## src/rtl/load_station.sv

```systemverilog
// Load reservation station: buffers load operations until their base operand
// is available (directly or from the broadcast bus), then issues them in index order.
module load_station #(
  parameter int unsigned DEPTH      = 3,
  parameter logic [4:0]  LABEL_BASE = 5'd13
) (
  input  logic        clk,
  input  logic        rst_n,
  input  logic        EXEable,
  input  logic        WEN,
  input  logic [4:0]  opCode,
  input  logic [4:0]  func,
  input  logic [31:0] dataIn1,
  input  logic [4:0]  label1,
  input  logic [31:0] Imm,
  input  logic        BCEN,
  input  logic [4:0]  BClabel,
  input  logic [31:0] BCdata,
  output logic [4:0]  opOut,
  output logic [31:0] dataOut1,
  output logic [31:0] dataOut2,
  output logic        isFull,
  output logic        OutEn,
  output logic [4:0]  labelOut
);

  localparam int unsigned IW = (DEPTH > 1) ? $clog2(DEPTH) : 1;

  logic [DEPTH-1:0] busy;
  logic [4:0]       op_q  [DEPTH];
  logic [4:0]       fn_q  [DEPTH];
  logic [31:0]      val_q [DEPTH];
  logic [4:0]       tag_q [DEPTH];
  logic [31:0]      imm_q [DEPTH];

  logic [IW-1:0]    isel, wsel;
  logic             ifound, wfound;
  logic             wake_in;
  logic             unused_fn;

  // Lowest-index ready entry for issue, lowest-index free entry for write.
  always_comb begin
    isel      = '0;
    ifound    = 1'b0;
    wsel      = '0;
    wfound    = 1'b0;
    unused_fn = 1'b0;
    for (int unsigned i = 0; i < DEPTH; i++) begin
      if (busy[i] && (tag_q[i] == 5'd0) && !ifound) begin
        isel   = IW'(i);
        ifound = 1'b1;
      end
      if (!busy[i] && !wfound) begin
        wsel   = IW'(i);
        wfound = 1'b1;
      end
      unused_fn = unused_fn ^ (^fn_q[i]);
    end
  end

  assign isFull  = &busy;
  assign wake_in = (label1 != 5'd0) && BCEN && (BClabel == label1);

  always_ff @(posedge clk) begin
    if (!rst_n) begin
      busy     <= '0;
      opOut    <= '0;
      dataOut1 <= '0;
      dataOut2 <= '0;
      labelOut <= '0;
      OutEn    <= 1'b0;
      for (int unsigned i = 0; i < DEPTH; i++) begin
        op_q[i]  <= '0;
        fn_q[i]  <= '0;
        val_q[i] <= '0;
        tag_q[i] <= '0;
        imm_q[i] <= '0;
      end
    end else begin
      if (EXEable && ifound) begin
        opOut      <= op_q[isel];
        dataOut1   <= val_q[isel];
        dataOut2   <= imm_q[isel];
        labelOut   <= LABEL_BASE + 5'(isel);
        OutEn      <= 1'b1;
        busy[isel] <= 1'b0;
      end else begin
        OutEn <= 1'b0;
      end

      // Tag 0 means ready, so a zero BClabel can never wake anything.
      for (int unsigned i = 0; i < DEPTH; i++) begin
        if (BCEN && busy[i] && (tag_q[i] != 5'd0) && (tag_q[i] == BClabel)) begin
          val_q[i] <= BCdata;
          tag_q[i] <= 5'd0;
        end
      end

      // Write target is non-busy pre-edge, so it never collides with snoop or issue.
      if (WEN && !isFull) begin
        busy[wsel]  <= 1'b1;
        op_q[wsel]  <= opCode;
        fn_q[wsel]  <= func;
        imm_q[wsel] <= Imm;
        if (label1 == 5'd0) begin
          val_q[wsel] <= dataIn1;
          tag_q[wsel] <= 5'd0;
        end else if (wake_in) begin
          val_q[wsel] <= BCdata;
          tag_q[wsel] <= 5'd0;
        end else begin
          val_q[wsel] <= dataIn1;
          tag_q[wsel] <= label1;
        end
      end
    end
  end

endmodule

```

## config.mk

```make
export PLATFORM = asap7
export DESIGN_NAME = load_station
export DESIGN_NICKNAME = d
export VERILOG_FILES = /design/src/rtl/load_station.sv
export SDC_FILE = /design/constraint.sdc
export NUM_CORES = 1
export LEC_CHECK = 0
export BUFFER_PORTS_ARGS = -buffer_cell BUFx4_ASAP7_75t_R
export CAP_MARGIN = 5
export CORE_ASPECT_RATIO = 1.4
export CORE_UTILIZATION = 55
export CORNER = BC
export CTS_CLUSTER_SIZE = 14
export DETAILED_ROUTE_END_ITERATION = 12
export PLACE_DENSITY = 0.78
export SLEW_MARGIN = 40
export SYNTH_ARGS = -nofsm -noshare
export SYNTH_HDL_FRONTEND = slang
export SYNTH_SLANG_ARGS = --single-unit
```

## constraint.sdc

```tcl
# times in ps, capacitances in fF
create_clock -name clk -period 550 [get_ports clk]
set_clock_uncertainty 20 [all_clocks]
set_input_delay 27.5 -clock clk [delete_from_list [all_inputs] [get_ports clk]]
set_output_delay 27.5 -clock clk [all_outputs]
set_load 3 [all_outputs]
```

==> results.sh, run 1 <==
export IMPL_status="complete, no violations"
export IMPL_place_hpwl_um=2930
export IMPL_required_ps=594
export IMPL_synth_compound_area_share_pct=36.1
export IMPL_path_clk_slew_ps=11
export IMPL_end_kind="register"
export IMPL_clk_latency_ps=71
export IMPL_layout_min_cycle_time_ps=360
export IMPL_p_leak_uw=0.171
export IMPL_finalPower_uw=2050
export IMPL_peakVddDrop_mv=5.00
export IMPL_tightest_slew_ps=190
export IMPL_grt_use_total_pct=13.8
export IMPL_drt_iter0_drc=620
export IMPL_wl_m3_um=2750
export IMPL_clock_sinks=298
export IMPL_area_growth_pct=31.5
export IMPL_portBuffers=190
export IMPL_initial_core_util_pct=55.8
export IMPL_regArea_um2=86.9
export IMPL_max_cap_viol_count=0
export IMPL_path_cells="INVx1, AND4x1, AND3x2, NOR2x2, AO222x2, BUFx2"
export IMPL_worstPathMaxFanout=37
export IMPL_setup_viol=0
export IMPL_min_path_type="input port to register"
export IMPL_min_path_cells=5
export IMPL_wl_m4_um=723
export IMPL_synth_comb_area_leader="compound AO/OA/AOI/OAI gates"
export IMPL_avgRoutedWirePerCell_um=2.33
export IMPL_relSlewSlack_pct=40.6
export IMPL_core_area_um2=353
export IMPL_synth_area_leaders="DFFHQNx1 (44%), INVx1 (8.3%), AO222x2 (7.5%)"
export IMPL_ioPinCount=197
export IMPL_hold_viol_final=0
export IMPL_layout_cells_most_common_list="BUFx2 (479), INVx1 (373), DFFHQNx1 (298)"
export IMPL_dieArea_um2=438
export IMPL_cts_tree="built"
export IMPL_grt_pass1_vias=15500
export IMPL_grt_first_pass_wirelength_um=7870
export IMPL_htree_levels=1
export IMPL_numCtsBuffers=25
export IMPL_dp_cells=1769
export IMPL_gr_total_overflow=0
export IMPL_synth_simple_area_share_pct=4.62
export IMPL_final_common_cell="BUFx2"
export IMPL_synth_distinct_cells=38
export IMPL_utilization_pct=73.3
export IMPL_crit_path_start_kind="register"
export IMPL_cts_root_buffer="BUFx8"
export IMPL_grt_max_degree=89
export IMPL_yosysWarnings=4
export IMPL_fmax_mhz=2780
export IMPL_cp_slowest_cell="NOR2x2"
export IMPL_die_w_um=18.0
export IMPL_critPathMaxStageDelay_ps=71
export IMPL_critPathKind="register to register"
export IMPL_fin_crit_sh_pct=65.5
export IMPL_wl_m2_um=1650
export IMPL_gp_congestion=0.537
export IMPL_synth_nets=1643
export IMPL_yosys_area_top_type="DFFHQNx1"
export IMPL_slew_viol_final=0
export IMPL_rsz0062_at_grt="false"
export IMPL_synthXorXnorAreaFrac_pct=1.67
export IMPL_ys_ff_latch=298
export IMPL_r2r_cells=6
export IMPL_clockBufferDepth=3
export IMPL_synth_top_cell_area_share_pct=44.2
export IMPL_fp_dieH_um=24.4
export IMPL_cp_arrival_ps=404
export IMPL_powerDensity_nw_per_um2=7930
export IMPL_nNetsFinal=2232
export IMPL_netlist_area_um2=197
export IMPL_vias=17200
export IMPL_drt_antenna_violating_nets=0
export IMPL_num_rows=82
export IMPL_synth_cells=1522
export IMPL_antenna_cells=0
export IMPL_n_fill_cell=1618
export IMPL_multi_input_area_um2=83.6
export IMPL_finalSetupTns_ps=0
export IMPL_synth_avg_cell_area_um2=0.129
export IMPL_synth_seq_area_share_pct=44.2
export IMPL_synthAdderAreaFrac_pct=0
export IMPL_dr_pass1_iters=4
export IMPL_drive_gt1_share_pct=50.6
export IMPL_vias_per_cell=7.58
export IMPL_layout_cells_non_filler=2274
export IMPL_wl_um=5290
export IMPL_drc=0
==> through the flow <==
stage / setup WS, ps / hold WS (ps) / area, µm²
3_5_place_dp: 187 / 23.5 / 216
3_3_place_gp: 188 / 23.3 / 212
5_1_grt: 185 / 0.298 / 259
6_report: 190 / 2.13 / 259
2_1_floorplan: 321 / 10.1 / 197
4_1_cts: 201 / -37.4 / 250
==> final timing paths <==
path,from,slack (ps),endpoint
setup / recovery,busy[0]$_SDFF_PN0_,190,val_q[0][14]$_DFFE_PP_
hold / removal,BCdata[7],2,val_q[0][7]$_DFFE_PP_
setup reg to reg,busy[0]$_SDFF_PN0_,190,val_q[0][14]$_DFFE_PP_
hold reg to reg,imm_q[0][21]$_SDFFCE_PN0P_,24,imm_q[0][21]$_SDFFCE_PN0P_
==> critical path, delay by kind of cell, from the launching register on <==
family / cells / cell delay, ps
buffers and inverters: 2 / 43
and+or+nand+nor: 3 / 152
DFF: 1 / 49
AOI/OAI and AO/OA: 1 / 53
==> layer usage <==
layer / GRT usage [%] / part of all wire (%)
M5: 2.90 / 3.1
M2: 29.9 / 31
M4: 3.22 / 14
M6: 0 / 0
M7: 0 / 0
M3: 30.7 / 52
==> repair_timing <==
action,CTS,global route
hold buffers,361,118
setup buffers,0,0
endpoints found under the hold margin,227,61
gates resized for setup,0,0
==> power by group <==
group / switching, µW / internal [µW]
combinational: 201 / 251
sequential: 13.8 / 890
clock: 303 / 392
total: 518 / 1530
==> final cells by class <==
class,count,share of cell area [%]
flip-flops and latches,298,33.6
multi-input cells,716,32.3
repair buffers,696,22.9
inverters,373,6.31
clock buffers,25,2.93
well taps,164,1.85
clock inverters,1,0.0564
tie cells,1,0.0169
==> synthesized netlist by cell type, drive strengths merged <==
cell	n
DFFHQN	298
OA211	71
XNOR2	2
AO22	37
XOR2	18
AO32	89
OR5	1
BUF	134
NOR3	2
AND3	7
AO222	84
AOI21	2
OR3	2
AND2	18
AO221	12
INV	373
OR4	33
NOR2	2
OR2	2
AND4	7
AOI211	1
NAND3	2
AND5	3
AOI22	1
OA21	142
TIELO	1
OAI21	32
NAND2	6
AO21	140
==> sequential cells by signal, indices dropped and copies added, names as in the netlist <==
| signal | count |
|---|---|
| imm_q | 96 |
| dataOut1 | 32 |
| labelOut | 3 |
| val_q | 96 |
| tag_q | 15 |
| opOut | 5 |
| dataOut2 | 32 |
| OutEn | 1 |
| busy | 3 |
| op_q | 15 |
==> logic make-up after synthesis <==
group                     Yosys count
and+or+nand+nor                    85
other                               1
AOI/OAI and AO/OA                 611
DFF                               298
xor gates and xnor gates           20
buffers and inverters             507
No activity file was read; power rests on OpenSTA's default activity.
==> inputs of run 2 (changes only) <==
Settings changed: ABC_AREA set to 1, CORE_UTILIZATION 55 to 54, PLACE_DENSITY 0.78 to 0.79.
Clock period 550 ps to 330 ps, I/O delays scaled along.
==> results.sh, run 2 <==
export IMPL_grt_use_total_pct=13.3
export IMPL_grt_max_degree=70
export IMPL_core_area_um2=434
export IMPL_yosysWarnings=4
export IMPL_utilization_pct=70.6
export IMPL_initial_core_util_pct=54.7
export IMPL_postCtsSetupBuffers=0
export IMPL_ys_dominant_reg_cell="DFFHQNx1"
export IMPL_synthTopCellsByCount="AOI21x1 (303), DFFHQNx1 (298), OAI21x1 (267)"
export IMPL_htree_levels=1
export IMPL_crit_path_start_kind="register"
export IMPL_vias_per_cell=7.20
export IMPL_rsz0062_at_grt="false"
export IMPL_synth_cells=1854
export IMPL_synth_seq_area_share_pct=36.6
export IMPL_portBuffers=190
export IMPL_place_hpwl_um=3530
export IMPL_antenna_cells=0
export IMPL_status="complete, no violations"
export IMPL_synth_area_leaders="DFFHQNx1 (37%), AOI21x1 (15%), OAI21x1 (13%)"
export IMPL_netlist_area_um2=238
export IMPL_synth_avg_cell_area_um2=0.128
export IMPL_yosys_area_top_type="DFFHQNx1"
export IMPL_vias=19800
export IMPL_avgRoutedWirePerCell_um=2.25
export IMPL_max_cap_viol_count=0
export IMPL_clock_sinks=298
export IMPL_area_growth_pct=29.0
export IMPL_path_cells="AND2x2, AND3x1, NOR2x1, NAND2x2, AND2x4, INVx2, BUFx6f, NAND2x1, BUFx2, OAI21x1, BUFx2"
export IMPL_final_common_cell="BUFx2"
export IMPL_ys_ff_latch=298
export IMPL_critPathKind="register to register"
export IMPL_fmax_mhz=3300
export IMPL_drc=0
export IMPL_critPathMaxStageDelay_ps=43
export IMPL_post_route_worst_setup_slack_ps=27.1
export IMPL_layout_cells_non_filler=2745
export IMPL_numCtsBuffers=25
export IMPL_yosysMostFrequentCell="AOI21x1"
export IMPL_hold_viol_final=0
export IMPL_synthArstFlopShare_pct=0
export IMPL_clk_latency_ps=72
export IMPL_cp_top_family="simple AND/OR/NAND/NOR gates"
export IMPL_clockBufferDepth=3
export IMPL_place_ws_ps=31.0
export IMPL_cp_arrival_ps=346
export IMPL_finalSetupTns_ps=0
export IMPL_drt_iter0_drc=240
export IMPL_dr_pass1_iters=4
export IMPL_finalPower_uw=3540
export IMPL_cts_resized=0
export IMPL_nNetsFinal=2684
export IMPL_p_leak_uw=0.191
export IMPL_tightest_slew_ps=170
export IMPL_cp_slowest_cell="DFFHQNx1"
export IMPL_die_w_um=19.7
export IMPL_grt_first_pass_wirelength_um=9200
export IMPL_worstPathMaxFanout=18
export IMPL_drive_gt1_share_pct=39.6
export IMPL_drt_antenna_violating_nets=0
export IMPL_slew_viol_final=0
export IMPL_synth_nets=1975
export IMPL_gp_congestion=0.549
export IMPL_setup_viol=0
export IMPL_synth_top_cell_area_share_pct=36.6
export IMPL_cpMostUsedCell="BUFx2"
export IMPL_cp_buffers_inverters=4
export IMPL_fin_crit_sh_pct=91.8
export IMPL_cts_tree="built"
export IMPL_powerDensity_nw_per_um2=11500
export IMPL_dp_cells=2128
export IMPL_wl_um=6180
export IMPL_cts_root_buffer="BUFx8"
export IMPL_layout_min_cycle_time_ps=303
export IMPL_dieArea_um2=529
export IMPL_min_path_type="input port to register"
export IMPL_path_clk_slew_ps=12
export IMPL_end_kind="register"
export IMPL_gr_total_overflow=0
export IMPL_synth_distinct_cells=31
export IMPL_grt_pass1_vias=18100
export IMPL_peakVddDrop_mv=5.45
export IMPL_required_ps=373
export IMPL_num_rows=91
export IMPL_layout_cells_most_common_list="BUFx2 (590), AOI21x1 (303), DFFHQNx1 (298)"
export IMPL_ioPinCount=197
export IMPL_relSlewSlack_pct=47.0
export IMPL_reg2reg_setup_slack_ps=27
export IMPL_fp_dieH_um=26.8
export IMPL_top_regs="imm_q (96), val_q (96)"
==> run 2: cell count changes in the layout (fill, tap and decap cells not counted), sizes merged, moves of 84 or more <==
| cell | previous run | this run |
|---|---|---|
| AO222 | 84 | 0 |
| AOI21 | 2 | 303 |
| BUF | 721 | 861 |
| INV | 374 | 257 |
| OA21 | 142 | 4 |
| OAI21 | 32 | 267 |
==> run 2: logic make-up (layout without fill, tap and decap cells) <==
| group | count (synthesis) | count (layout) | share of synthesized area (%) |
|---|---|---|---|
| buffers and inverters | 409 | 1118 | 10.1 |
| XOR/XNOR | 23 | 23 | 1.55 |
| other | 1 | 1 | 0.0184 |
| flip-flops | 298 | 298 | 36.6 |
| AND/OR/NAND/NOR | 324 | 324 | 13.2 |
| AO/OA/AOI/OAI | 799 | 799 | 38.5 |
==> run 2: area by class of cell <==
cell class / instances / area, µm²
clock buffers: 25 / 7.58
inverters: 255 / 11.3
flip-flops and latches: 298 / 86.9
tie cells: 1 / 0.0437
repair buffers: 836 / 68.2
well taps: 182 / 5.31
clock inverters: 2 / 0.292
multi-input cells: 1146 / 127
fillers: 1973 / 128
==> run 2: worst paths after layout <==
| check | to | startpoint | cells after the start |
|---|---|---|---|
| worst max-delay path | val_q[2][26]$_DFFE_PP_ | tag_q[2][3]$_SDFFCE_PN0P_ | 11 |
| worst min-delay path | val_q[1][22]$_DFFE_PP_ | BCdata[22] | 8 |
| worst max register to register | val_q[2][26]$_DFFE_PP_ | tag_q[2][3]$_SDFFCE_PN0P_ | 11 |
| worst min register to register | imm_q[0][11]$_SDFFCE_PN0P_ | imm_q[0][11]$_SDFFCE_PN0P_ | 2 |
==> run 2: power breakdown <==
part,internal (µW),total (µW),switching (µW)
clock,660,1180,524
combinational,385,822,437
sequential,1490,1530,42.7
==> run 2: timing repair <==
item | 4_1_cts | 5_1_grt
hold buffers | 432 | 158
hold endpoints to repair | 296 | 59
endpoints found under the setup margin | 0 | 0
==> run 2: worst register-to-register path: stages (launching register included) <==
cell and delay [ps]:
DFFHQNx1 43, AND2x2 18, AND3x1 22, NOR2x1 14, NAND2x2 12, AND2x4 29, INVx2 37, BUFx6f 40
NAND2x1 21, BUFx2 17, OAI21x1 7, BUFx2 14
==> run 2: through the flow <==
stage,hold slack (ps),instance area [µm²]
floorplan,-0.899,238
global placement,17.7,255
detailed placement,18.1,255
CTS,-36.4,295
global route,-1.05,306
finish,0.324,306
==> run 2: layer usage <==
metal / vias to the layer above / wire (µm) / global-route usage, % / part of all wire, %
M1: 7636 / - / - / -
M5: 4 / 164 / 2.75 / 2.7
M3: 1283 / 3400 / 30.7 / 55
M7: - / 7 / 0 / 0.11
M4: 167 / 609 / 1.95 / 9.9
M2: 10700 / 1990 / 28.6 / 32
M6: 4 / 1 / 0 / 0.016
==> inputs of run 3 (changes only) <==
Settings changed: REMOVE_ABC_BUFFERS set to 1.
==> results.sh, run 3 (synthesized netlist as in run 2, its figures left out) <==
export IMPL_setup_viol=0
export IMPL_clock_sinks=298
export IMPL_clockBufferDepth=3
export IMPL_drt_antenna_violating_nets=0
export IMPL_grt_util_m2_pct=28.5
export IMPL_top_regs="imm_q (96), val_q (96)"
export IMPL_powerDensity_nw_per_um2=11500
export IMPL_wl_um=6200
export IMPL_cts_tree="built"
export IMPL_grt_pass1_vias=18300
export IMPL_initial_core_util_pct=54.7
export IMPL_wl_m3_um=3360
export IMPL_cts_resized=0
export IMPL_path_clk_slew_ps=11
export IMPL_wl_m2_um=1980
export IMPL_place_hpwl_um=3480
export IMPL_dieArea_um2=529
export IMPL_path_cells="NOR2x1, AO21x1, INVx2, AOI21x1, BUFx2, OAI21x1, BUFx2, NAND2x1, BUFx2, OAI21x1, BUFx2"
export IMPL_crit_path_start_kind="register"
export IMPL_layout_cells_non_filler=2742
export IMPL_clk_latency_ps=72
export IMPL_dp_cells=2118
export IMPL_layout_min_cycle_time_ps=321
export IMPL_cts_root_buffer="BUFx8"
export IMPL_rsz0062_at_grt="false"
export IMPL_p_leak_uw=0.190
export IMPL_max_cap_viol_count=0
export IMPL_gp_congestion=0.546
export IMPL_grt_first_pass_wirelength_um=9350
export IMPL_required_ps=372
export IMPL_end_kind="register"
export IMPL_wl_m4_um=702
export IMPL_postCtsSetupBuffers=0
export IMPL_status="complete, no violations"
export IMPL_relSlewSlack_pct=33.1
export IMPL_fin_crit_sh_pct=97.2
export IMPL_slew_viol_final=0
export IMPL_whs_ps=0.426
export IMPL_worstPathMaxFanout=37
export IMPL_numCtsBuffers=25
export IMPL_vias_per_cell=7.26
export IMPL_finalSetupTns_ps=0
export IMPL_tightest_slew_ps=214
export IMPL_avgRoutedWirePerCell_um=2.26
export IMPL_reg2reg_setup_slack_ps=9
export IMPL_ioPinCount=197
export IMPL_drc=0
export IMPL_cp_buffers_inverters=5
export IMPL_fmax_mhz=3120
export IMPL_grt_use_m4_pct=2.74
export IMPL_cp_arrival_ps=362
export IMPL_num_rows=91
export IMPL_grt_max_degree=78
export IMPL_cpMostUsedCell="BUFx2"
export IMPL_gr_max_usage_layer="M3"
export IMPL_grtUsagem3_pct=30.8
export IMPL_antenna_cells=0
export IMPL_nNetsFinal=2681
export IMPL_critPathKind="register to register"
export IMPL_die_w_um=19.7
export IMPL_drt_iter0_drc=325
export IMPL_portBuffers=190
export IMPL_cp_top_family="buffers and inverters"
export IMPL_critPathMaxStageDelay_ps=58
export IMPL_hold_viol_final=0
export IMPL_cp_slowest_cell="INVx2"
export IMPL_final_common_cell="BUFx2"
export IMPL_fp_dieH_um=26.8
export IMPL_n_fill_cell=1942
export IMPL_gr_total_overflow=0
export IMPL_vias=19900
export IMPL_min_path_type="input port to register"
export IMPL_layout_cells_most_common_list="BUFx2 (597), AOI21x1 (303), DFFHQNx1 (298)"
export IMPL_area_growth_pct=28.9
export IMPL_peakVddDrop_mv=5.21
export IMPL_core_area_um2=434
export IMPL_regArea_um2=86.9
export IMPL_htree_levels=1
export IMPL_multi_input_area_um2=127
export IMPL_dr_pass1_iters=4
export IMPL_grt_use_total_pct=13.5
export IMPL_drive_gt1_share_pct=39.7
[run 3: area by class of cell]
class | instances | share of cell area (%)
clock buffers | 25 | 2.48
clock inverters | 2 | 0.0953
inverters | 255 | 3.72
multi-input cells | 1146 | 41.4
flip-flops and latches | 298 | 28.4
well taps | 182 | 1.73
tie cells | 1 | 0.0143
repair buffers | 833 | 22.2
[run 3: path summary, 6_finish.rpt]
path                                           startpoint                         to  cells after the start
worst max register to register         busy[0]$_SDFF_PN0_     val_q[1][18]$_DFFE_PP_                     11
worst min register to register  imm_q[0][1]$_SDFFCE_PN0P_  imm_q[0][1]$_SDFFCE_PN0P_                      2
worst max-delay path                   busy[0]$_SDFF_PN0_     val_q[1][18]$_DFFE_PP_                     11
worst min-delay path                          dataIn1[13]     val_q[1][13]$_DFFE_PP_                      7
[run 3: where the power goes]
group          total, µW  switching, µW  internal (µW)
combinational        820            438            382
sequential          1530           43.6           1490
clock               1180            520            660
[run 3: worst reg2reg max path, stage by stage (launching register included)]
cell and delay (ps):
DFFHQNx1 48, NOR2x1 23, AO21x1 35, INVx2 59, AOI21x1 35, BUFx2 23, OAI21x1 10, BUFx2 17
NAND2x1 5, BUFx2 15, OAI21x1 8, BUFx2 15
[run 3: layer usage]
metal  vias up  part of all wire [%]
M1        7630                     -
M2       10700                    32
M3        1397                    54
M4         161                    11
M5           0                   2.5
M6           0                     0
M7           -                     0
[run 3: what timing repair did]
item | in CTS | in global routing
hold endpoints to repair | 284 | 55
endpoints found under the setup margin | 0 | 0
hold buffers | 435 | 162
[run 3: metrics by stage]
| stage | utilization, % | area (µm²) | setup slack (ps) | power, µW |
|---|---|---|---|---|
| floorplan | - | 225 | -328 | 2060 |
| global placement | 58.7 | 255 | 49.5 | 2230 |
| detailed placement | 58.7 | 255 | 46.1 | 2240 |
| CTS | 67.8 | 294 | 22.1 | 3480 |
| global route | 70.6 | 306 | 3.88 | 3600 |
| finish | 70.6 | 306 | 9.33 | 3530 |
